## config.mk

```make
export PLATFORM = asap7
export DESIGN_NAME = psm_ctrl
export DESIGN_NICKNAME = d
export VERILOG_FILES = /design/src/rtl/psm_ctrl.sv
export SDC_FILE = /design/constraint.sdc
export NUM_CORES = 1
export LEC_CHECK = 0
export BUFFER_PORTS_ARGS = -buffer_cell BUFx2_ASAP7_75t_R
export CAP_MARGIN = 30
export CORE_ASPECT_RATIO = 0.8
export CORE_MARGIN = 0.75
export CORE_UTILIZATION = 40
export CORNER = BC
export CTS_CLUSTER_DIAMETER = 5
export DETAILED_ROUTE_END_ITERATION = 12
export PLACE_DENSITY = 0.62
export SYNTH_ARGS = -nofsm -noshare
export SYNTH_HDL_FRONTEND = slang
export SYNTH_SLANG_ARGS = --single-unit
```

## constraint.sdc

```tcl
# times in ps, capacitances in fF
create_clock -name clk -period 372 [get_ports clk]
set_clock_uncertainty 5 [all_clocks]
set_input_delay 74.4 -clock clk [delete_from_list [all_inputs] [get_ports clk]]
set_output_delay 74.4 -clock clk [all_outputs]
set_load 2 [all_outputs]
```

## src/rtl/psm_ctrl.sv

```systemverilog
// Power-sequence controller: PSM reset sequencing with a nested PS2
// transfer FSM, ack timeout detection and a saturating error counter.
module psm_ctrl #(
  parameter int unsigned RST_CYCLES  = 4,
  parameter int unsigned ACK_TIMEOUT = 15
) (
  input  logic       clk,
  input  logic       reset,
  input  logic       start_req,
  input  logic       stop_req,
  input  logic       xfer_req,
  input  logic       xfer_ack,
  output logic [2:0] sm_psm,
  output logic [2:0] sm_ps2,
  output logic       rst_out,
  output logic       xfer_busy,
  output logic       timeout_err,
  output logic [7:0] err_cnt
);

  typedef enum logic [2:0] {
    PSM_IDL = 3'd0,
    PSM_RST = 3'd6,
    PSM_ZOT = 3'd7
  } psm_t;

  typedef enum logic [2:0] {
    PS2_IDL = 3'd0,
    PS2_FOO = 3'd1
  } ps2_t;

  localparam logic [7:0] RST_LAST = 8'(RST_CYCLES - 1);
  localparam logic [7:0] TMO_LAST = 8'(ACK_TIMEOUT - 1);

  psm_t       psm_q, psm_d;
  ps2_t       ps2_q, ps2_d;
  logic [7:0] rcnt_q, rcnt_d;
  logic [7:0] wcnt_q, wcnt_d;
  logic [7:0] err_q, err_d;
  logic       pend_q, pend_d;
  logic       tmo_q, tmo_d;

  always_ff @(posedge clk) begin
    if (reset) begin
      psm_q  <= PSM_IDL;
      ps2_q  <= PS2_IDL;
      rcnt_q <= '0;
      wcnt_q <= '0;
      err_q  <= '0;
      pend_q <= 1'b0;
      tmo_q  <= 1'b0;
    end else begin
      psm_q  <= psm_d;
      ps2_q  <= ps2_d;
      rcnt_q <= rcnt_d;
      wcnt_q <= wcnt_d;
      err_q  <= err_d;
      pend_q <= pend_d;
      tmo_q  <= tmo_d;
    end
  end

  always_comb begin
    psm_d  = psm_q;
    ps2_d  = ps2_q;
    rcnt_d = rcnt_q;
    wcnt_d = wcnt_q;
    err_d  = err_q;
    pend_d = pend_q;
    tmo_d  = 1'b0;

    unique case (1'b1)
      (psm_q == PSM_IDL): begin
        if (start_req) begin
          psm_d  = PSM_RST;
          rcnt_d = '0;
        end
      end
      (psm_q == PSM_RST): begin
        if (stop_req) begin
          psm_d = PSM_IDL;
        end else if (rcnt_q == RST_LAST) begin
          psm_d = PSM_ZOT;
        end else begin
          rcnt_d = rcnt_q + 8'd1;
        end
      end
      (psm_q == PSM_ZOT): begin
        // A stop during a transfer is held until PS2 drains to idle
        if (ps2_q == PS2_IDL && (stop_req || pend_q)) begin
          psm_d  = PSM_IDL;
          pend_d = 1'b0;
        end else if (ps2_q == PS2_FOO && stop_req) begin
          pend_d = 1'b1;
        end
      end
      default: psm_d = PSM_IDL;
    endcase

    unique case (1'b1)
      (ps2_q == PS2_IDL): begin
        if (psm_q == PSM_ZOT && xfer_req &&
            !stop_req && !pend_q) begin
          ps2_d  = PS2_FOO;
          wcnt_d = '0;
        end
      end
      (ps2_q == PS2_FOO): begin
        if (xfer_ack) begin
          ps2_d = PS2_IDL;
        end else if (wcnt_q == TMO_LAST) begin
          ps2_d = PS2_IDL;
          tmo_d = 1'b1;
          if (err_q != 8'hFF) err_d = err_q + 8'd1;
        end else begin
          wcnt_d = wcnt_q + 8'd1;
        end
      end
      default: ps2_d = PS2_IDL;
    endcase
  end

  assign sm_psm      = psm_q;
  assign sm_ps2      = ps2_q;
  assign rst_out     = (psm_q == PSM_RST);
  assign xfer_busy   = (ps2_q == PS2_FOO);
  assign timeout_err = tmo_q;
  assign err_cnt     = err_q;

endmodule

```

==> results of run 1 <==
-- sequential cells by signal, summed over array words and instances, names as in the netlist --
| register | count |
|---|---|
| err_cnt | 8 |
| pend_q | 1 |
| rcnt_q | 8 |
| sm_ps2 | 1 |
| sm_psm | 2 |
| timeout_err | 1 |
| wcnt_q | 8 |
-- worst max path at each step --
stage / endpoint / start / depth (start not counted)
after floorplan: wcnt_q[5] / xfer_req / 6
after global placement: rcnt_q[7] / reset / 4
after detailed placement: rcnt_q[7] / reset / 4
after CTS: rst_out / sm_psm[1] / 3
after global routing: rst_out / sm_psm[1] / 3
final: rst_out / sm_psm[1] / 3
-- layout make-up --
class,instances,share of cell area
inverters,34,0.0579
flip-flops and latches,29,0.329
repair buffers,20,0.0568
clock buffers,8,0.0352
well taps,48,0.0545
multi-input cells,116,0.463
tie cells,2,0.00341
-- layer usage --
metal / global-route usage / vias to the layer above / wire length (um)
M7: 0 / - / 0
M6: 0 / 0 / 0
M5: 0.0237 / 0 / 9
M4: 0.0259 / 12 / 39
M3: 0.0910 / 100 / 148
M2: 0.163 / 848 / 189
M1: - / 683 / -
-- cells by family (layout without fill, tap and decap cells) --
family | after synthesis | in the layout | share of synthesized area
xor+xnor | 4 | 4 | 0.0280
compound gates | 46 | 46 | 0.227
buf+inv | 46 | 62 | 0.111
flops | 29 | 29 | 0.369
simple gates | 66 | 66 | 0.263
other cells | 1 | 2 | 0.00191
-- worst max-delay path, cell delays in order, from the launching register on --
cell and delay, ps:
DFFHQNx1 57, INVx1 24, AND2x2 31, BUFx2 20
-- power by group through the flow --
stage                     Clock, mW  Sequential [mW]  Combinational [mW]
after CTS                     0.101            0.120              0.0196
after detailed placement          0            0.124              0.0195
after floorplan                   0            0.123              0.0181
after global routing          0.105            0.120              0.0205
final                        0.0989            0.120              0.0195
after global placement            0            0.124              0.0195
-- stage by stage --
stage               power [mW]  cell area [um2]
floorplan                0.142             23.0
global route             0.245             25.7
detailed placement       0.144             24.8
finish                   0.238             25.7
CTS                      0.240             25.7
global placement         0.144             24.8
-- synth_stat cells (7+ instances only) --
cell | count | share of area
OR3x1 | 12 | 0.046
NOR2x1 | 7 | 0.027
INVx1 | 34 | 0.065
AND3x1 | 7 | 0.027
AO21x1 | 13 | 0.050
OA211x2 | 8 | 0.041
DFFHQNx1 | 29 | 0.37
OR2x2 | 10 | 0.038
AO32x1 | 7 | 0.036
AND2x2 | 10 | 0.038
OAI21x1 | 7 | 0.036
BUFx2 | 8 | 0.025
==> out/qor.yml, run 1 <==
grt_pass1_vias: 1471
via_count: 1643
r2r-end: "err_cnt[3]"
fin_crit_ps: 249
vias_per_cell: 6.39
cts_tree: "done"
grtUsageTotal: 0.0616
dp_slack_ps: 137
criticalPathCategory: "reg -> out"
die_h_um: 8.27
clock_latency_ps: 36
start_kind: "register"
grt_pass1_wl_um: 642
fin_util: 0.470
first_pass_iters: 4
layout_commonest_cell: "INVx1"
setup_tns_ps: 0
nFillCells: 301
hold_ws_ps: 34.1
worst_ep_arrival_time_ps: 170
synth.yosys.seq_area_share: 0.369
grt_overflow: 0
numClockSinks: 29
port_buffers: 20
gp_congestion: 0.535
drive_gt1_frac: 0.301
areaGrowthSynthToFinish_pct: 12.0
final-setup-viol-count: 0
cp_max_fo: 9
nets: 214
cts_resized: 0
diodes: 0
grt_max_degree: 23
yosys_warnings: 1
worstHoldStart: "err_cnt[7]"
synthArstFlopShare: 0
core_area_um2: 54.6
syn-instance-count: 192
timing.final.crit_share: 0.669
start_util: 0.420
p_sw_mw: 0.0541
worstPathRequired_ps: 293
r2r_cells: 5
p_comb_frac: 0.082
seqPwrFrac: 0.502
intPower_mw: 0.184
rsz0062_at_grt: "no"
cts_hold_buf: 0
final.setup.worst_slack_ps: 123
power.leakage_nw: 15.6
sw_frac_of_total: 0.227
final_cell_mix: "34 x INVx1, 29 x DFFHQNx1, 26 x BUFx2"
dpl.hpwl_um: 275
clk_path_buf_depth: 2
wirelength_um: 386
dp.cells: 249
post_drt_wl_per_cell_um: 1.50
stdcell_count: 257
outcome: "finished clean"
drv_cap: 0
drt-initial-drc-count: 32
die_w_um: 9.96
worstHoldPathType: "reg -> reg"
min_to: "err_cnt[7]"
ff2ff_setup_slack_ps: 161
r2r-start: "wcnt_q[6]"
cts-root-buf: "BUFx2"
slew_headroom: 0.701
cts_buffers: 5
hold_violations: 0
ant_nets: 0
syn_area_um2: 22.9
htree_levels: 2
synth-seq-cells: 29
powerDensity_nw_per_um2: 9270
drc: 0
peakVddDrop_v: 0.00173
maxSlewViolCount: 0
path_clk_slew_ps: 21
rows: 24
post_cts.repair.setup_buffers: 0
hold_depth: 1
die_area_um2: 82.4
clockPowerShare: 0.416
cp-end-kind: "primary output"
ios: 23
multi_input_area_um2: 11.9
synthFlopType: "DFFHQNx1"
regArea_um2: 8.46
fmax_mhz: 4020
max_slew.worst_pin.slew_ps: 95.7
syn_avg_cell_area_um2: 0.119
netlist-cell-type-count: 25
Note: power is estimated with default switching activity, not from simulation.
==> inputs of run 2 (changes only) <==
clock period = 260 ps   (was 372 ps; I/O delays follow)
==> out/qor.yml, run 2 (synthesis gave the netlist of run 1 again) <==
outcome: "finished clean"  # unchanged
worstPathRequired_ps: 203  # was 293 ps
cp-end-kind: "primary output"  # unchanged
die_w_um: 9.96  # unchanged
post_cts.repair.setup_buffers: 0  # unchanged
setup_tns_ps: 0  # unchanged
drt-initial-drc-count: 43  # was 32
wl_m4_um: 41  # was 39 um
cts_hold_buf: 0  # unchanged
maxSlewViolCount: 0  # unchanged
m2_length_um: 172  # was 189 um
diodes: 0  # unchanged
rsz0062_at_grt: "no"  # unchanged
slowest_delay_ps: 57  # about the same
max_slew.worst_pin.slew_ps: 97.5  # was 95.7 ps
die_area_um2: 82.4  # unchanged
slew_headroom: 0.695  # was 0.701
critPathSlowestCell: "DFFHQNx1"  # unchanged
htree_levels: 2  # unchanged
grt_pass1_wl_um: 653  # was 642 um
dp.cells: 249  # unchanged
areaGrowthSynthToFinish_pct: 11.7  # was 12.0%
wirelength_um: 376  # was 386 um
cp_max_fo: 9  # unchanged
worstHoldPathType: "in -> reg"  # was reg -> reg
clk_path_buf_depth: 2  # unchanged
start_kind: "register"  # unchanged
dpl.hpwl_um: 271  # was 275 um
wl_m3_um: 155  # was 148 um
fin_crit_ps: 227
criticalPathCategory: "reg -> out"  # unchanged
die_h_um: 8.27  # unchanged
final-setup-viol-count: 0  # unchanged
first_pass_iters: 4  # unchanged
nets: 214  # unchanged
peakVddDrop_v: 0.00273  # was 0.00173 V
cts_buffers: 5  # unchanged
grtUsageTotal: 0.0608  # was 0.0616
cts_tree: "done"  # unchanged
worst_ep_arrival_time_ps: 170  # about the same
via_count: 1653  # was 1643
final_cell_mix: "34 x INVx1, 29 x DFFHQNx1, 25 x BUFx2"  # was 34 x INVx1, 29 x DFFHQNx1, 26 x BUFx2
finalInstanceArea_um2: 25.6  # was 25.7 um2
core_area_um2: 54.6  # unchanged
stdcell_count: 257  # unchanged
rows: 24  # unchanged
critical_path.cell_chain: "INVx1 > AND2x2 > BUFx2"  # unchanged
clock_latency_ps: 36  # about the same
top_layer_used: "M5"  # unchanged
grt_pass1_vias: 1575  # was 1471
grt_overflow: 0  # unchanged
power.leakage_nw: 15.5  # was 15.6 nW
cts_resized: 0  # unchanged
hold_ws_ps: 30.4  # was 34.1 ps
post_drt_wl_per_cell_um: 1.46  # was 1.50 um
timing.final.crit_share: 0.873
hold_violations: 0  # unchanged
layout_commonest_cell: "INVx1"  # unchanged
fmax_mhz: 4400
start_util: 0.420  # unchanged
grt_max_degree: 23  # unchanged
numClockSinks: 29  # unchanged
drc: 0  # unchanged
drive_gt1_frac: 0.301  # unchanged
port_buffers: 20  # unchanged
ant_nets: 0  # unchanged
dpl_cell_area_um2: 24.8  # unchanged
powerDensity_nw_per_um2: 12900  # was 9270 nW/um2
vias_per_cell: 6.43  # was 6.39
ff2ff_setup_slack_ps: 51  # was 161 ps
gp_congestion: 0.544  # was 0.535
ios: 23  # unchanged
path_clk_slew_ps: 22  # was 21 ps
cts-root-buf: "BUFx2"  # unchanged
drv_cap: 0  # unchanged
==> run 2: cell count changes in the layout (fill, tap and decap cells not counted) <==
cell    previous run  this run
BUFx4f             0         2
BUFx12             2         1
BUFx2             26        25
==> run 2: through the flow <==
step / utilization / worst slack (ps) / power [mW]
global placement: 0.454 / 46.8 / 0.206
floorplan: - / 61.1 / 0.202
global route: 0.469 / 24.5 / 0.337
CTS: 0.469 / 33.2 / 0.332
detailed placement: 0.454 / 47.1 / 0.206
finish: 0.469 / 32.9 / 0.330
==> run 2: layer usage <==
layer	global-route usage	vias to the layer above
M4	0.0269	11
M5	0.0169	0
M6	0	0
M2	0.155	869
M7	0	-
M1	-	683
M3	0.0988	90
==> run 2: worst max-delay path, delay by kind of cell (launching register included) <==
kind                   cells  cell delay (ps)
flip-flops                 1               57
buffers and inverters      2               44
AND/OR/NAND/NOR            1               31
==> run 2: cell type report <==
cell class / count / area, um2
Fill cell: 299 / 29.0
Multi-Input combinational cell: 116 / 11.9
Sequential cell: 29 / 8.46
Inverter: 34 / 1.49
Timing Repair Buffer: 20 / 1.46
Tap cell: 48 / 1.40
Clock buffer: 8 / 0.831
Tie cell: 2 / 0.0875
==> run 2: final timing paths <==
kind | from | to | cells past startpoint
max | sm_psm[1] | rst_out | 3
min | reset | err_cnt[7] | 2
max reg2reg | wcnt_q[6] | err_cnt[5] | 5
min reg2reg | err_cnt[7] | err_cnt[7] | 1
==> run 2: power breakdown <==
group / internal, mW / switching (mW) / total [mW]
combinational: 0.0122 / 0.0155 / 0.0278
sequential: 0.169 / 0.00250 / 0.171
clock: 0.0700 / 0.0611 / 0.131
total: 0.251 / 0.0792 / 0.330
==> inputs of run 3 (changes only) <==
==> constraint.sdc (replaced) <==
# times in ps, capacitances in fF
create_clock -name clk -period 260 [get_ports clk]
set_clock_uncertainty 5 [all_clocks]
set_input_delay 13 -clock clk [delete_from_list [all_inputs] [get_ports clk]]
set_output_delay 13 -clock clk [all_outputs]
set_load 2 [all_outputs]
==> out/qor.yml, run 3 (synthesis gave the netlist of run 1 again) <==
drive_gt1_frac: 0.308  # was 0.301
fin_crit_ps: 207  # was 227 ps
nets: 216  # was 214
maxSlewViolCount: 0  # unchanged
drt-initial-drc-count: 33  # was 43
dp.cells: 249  # unchanged
wl_m3_um: 156  # was 155 um
multi_input_area_um2: 11.9  # unchanged
first_pass_iters: 4  # unchanged
wirelength_um: 389  # was 376 um
regArea_um2: 8.46  # unchanged
post_cts.repair.setup_buffers: 0  # unchanged
slew_headroom: 0.689  # was 0.695
ff2ff_setup_slack_ps: 53  # was 51 ps
rsz0062_at_grt: "no"  # unchanged
worstPathRequired_ps: 283  # was 203 ps
clockPowerShare: 0.326  # was 0.397
cts_hold_buf: 2  # was 0
cp_max_fo: 9  # unchanged
grt_pass1_vias: 1523  # was 1575
layout_commonest_cell: "INVx1"  # unchanged
ios: 23  # unchanged
diodes: 0  # unchanged
areaGrowthSynthToFinish_pct: 11.3  # was 11.7%
via_count: 1640  # was 1653
sw_frac_of_total: 0.251  # was 0.240
final-setup-viol-count: 0  # unchanged
m2_length_um: 186  # was 172 um
path_clk_slew_ps: 20  # was 22 ps
htree_levels: 2  # unchanged
stdcell_count: 259  # was 257
grt_pass1_wl_um: 648  # was 653 um
intPower_mw: 0.222  # was 0.251 mW
die_w_um: 9.96  # unchanged
start_kind: "register"  # unchanged
peakVddDrop_v: 0.00224  # was 0.00273 V
max_slew.worst_pin.slew_ps: 99.7  # was 97.5 ps
start_util: 0.420  # unchanged
cts-root-buf: "BUFx2"  # unchanged
grt_overflow: 0  # unchanged
power.leakage_nw: 15.3  # was 15.5 nW
timing.final.crit_share: 0.798  # was 0.873
powerDensity_nw_per_um2: 11600  # was 12900 nW/um2
cts_resized: 0  # unchanged
vias_per_cell: 6.33  # was 6.43
fin_util: 0.467  # was 0.469
post_drt_wl_per_cell_um: 1.50  # was 1.46 um
clock_latency_ps: 36  # about the same
ant_nets: 0  # unchanged
drc: 0  # unchanged
grt_max_degree: 23  # unchanged
port_buffers: 20  # unchanged
die_h_um: 8.27  # unchanged
rows: 24  # unchanged
nFillCells: 313  # was 299
p_sw_mw: 0.0745  # was 0.0792 mW
drv_cap: 0  # unchanged
setup_tns_ps: 0  # unchanged
seqPwrFrac: 0.578  # was 0.518
cp-end-kind: "register"  # was primary output
final_cell_mix: "34 x INVx1, 30 x BUFx2, 29 x DFFHQNx1"  # was 34 x INVx1, 29 x DFFHQNx1, 25 x BUFx2
worst_ep_arrival_time_ps: 231  # was 170 ps
core_area_um2: 54.6  # unchanged
fmax_mhz: 4820  # was 4400 MHz
p_comb_frac: 0.096  # was 0.084
outcome: "finished clean"  # unchanged
cts_tree: "done"  # unchanged
die_area_um2: 82.4  # unchanged
dpl.hpwl_um: 275  # was 271 um
clk_path_buf_depth: 2  # unchanged
top_layer_used: "M5"  # unchanged
grtUsageTotal: 0.0617  # was 0.0608
hold_violations: 0  # unchanged
worstHoldPathType: "in -> reg"  # unchanged
cts_buffers: 5  # unchanged
criticalPathCategory: "reg -> reg"  # was reg -> out
gp_congestion: 0.550  # was 0.544
numClockSinks: 29  # unchanged
wl_m4_um: 37  # was 41 um
==> run 3: changes by cell type in the layout (fill, tap and decap cells not counted) <==
cell	delta
BUFx12	-1
BUFx2	+5
BUFx4f	-2
==> run 3: area by class of cell <==
cell class                 count  area share
inverter                      34      0.0583
multi-input combinational    116       0.466
clock buffer                   8      0.0229
sequential                    29       0.332
timing repair buffer          22      0.0629
tap                           48      0.0549
tie                            2     0.00343
==> run 3: worst paths after layout <==
| check | startpoint | endpoint | depth (start not counted) |
|---|---|---|---|
| worst max-delay path | wcnt_q[4] | err_cnt[5] | 5 |
| worst min-delay path | stop_req | pend_q | 4 |
| worst max register to register | wcnt_q[4] | err_cnt[5] | 5 |
| worst min register to register | err_cnt[7] | err_cnt[7] | 1 |
==> run 3: worst max-delay path: stages (launching register included) <==
cell      delay, ps
DFFHQNx1         49
AND4x1           25
AND4x1           43
AND5x1           39
XNOR2x2          23
AND2x2           14
==> run 3: power by group through the flow <==
stage | combinational (mW) | clock (mW) | sequential (mW)
floorplan | 0.0259 | 0 | 0.177
global placement | 0.0279 | 0 | 0.178
detailed placement | 0.0278 | 0 | 0.178
CTS | 0.0286 | 0.0994 | 0.171
global route | 0.0299 | 0.106 | 0.171
finish | 0.0285 | 0.0967 | 0.171
==> run 3: metrics by stage <==
stage | cell area, um2 | total power [mW] | hold WS [ps] | worst slack [ps]
after floorplan | 23.0 | 0.202 | 22.5 | 61.1
after detailed placement | 24.8 | 0.206 | 32.6 | 49.6
final | 25.5 | 0.296 | 4.01 | 52.5
after global placement | 24.8 | 0.206 | 33.4 | 51.3
after CTS | 25.5 | 0.299 | 2.62 | 53.7
after global routing | 25.5 | 0.307 | 2.82 | 48.0
==> run 3: per-layer routing <==
layer  vias to the layer above  track usage
M1                         687            -
M2                         861        0.157
M3                          81       0.0961
M4                          11       0.0279
M5                           0       0.0232
M6                           0            0
M7                           -            0
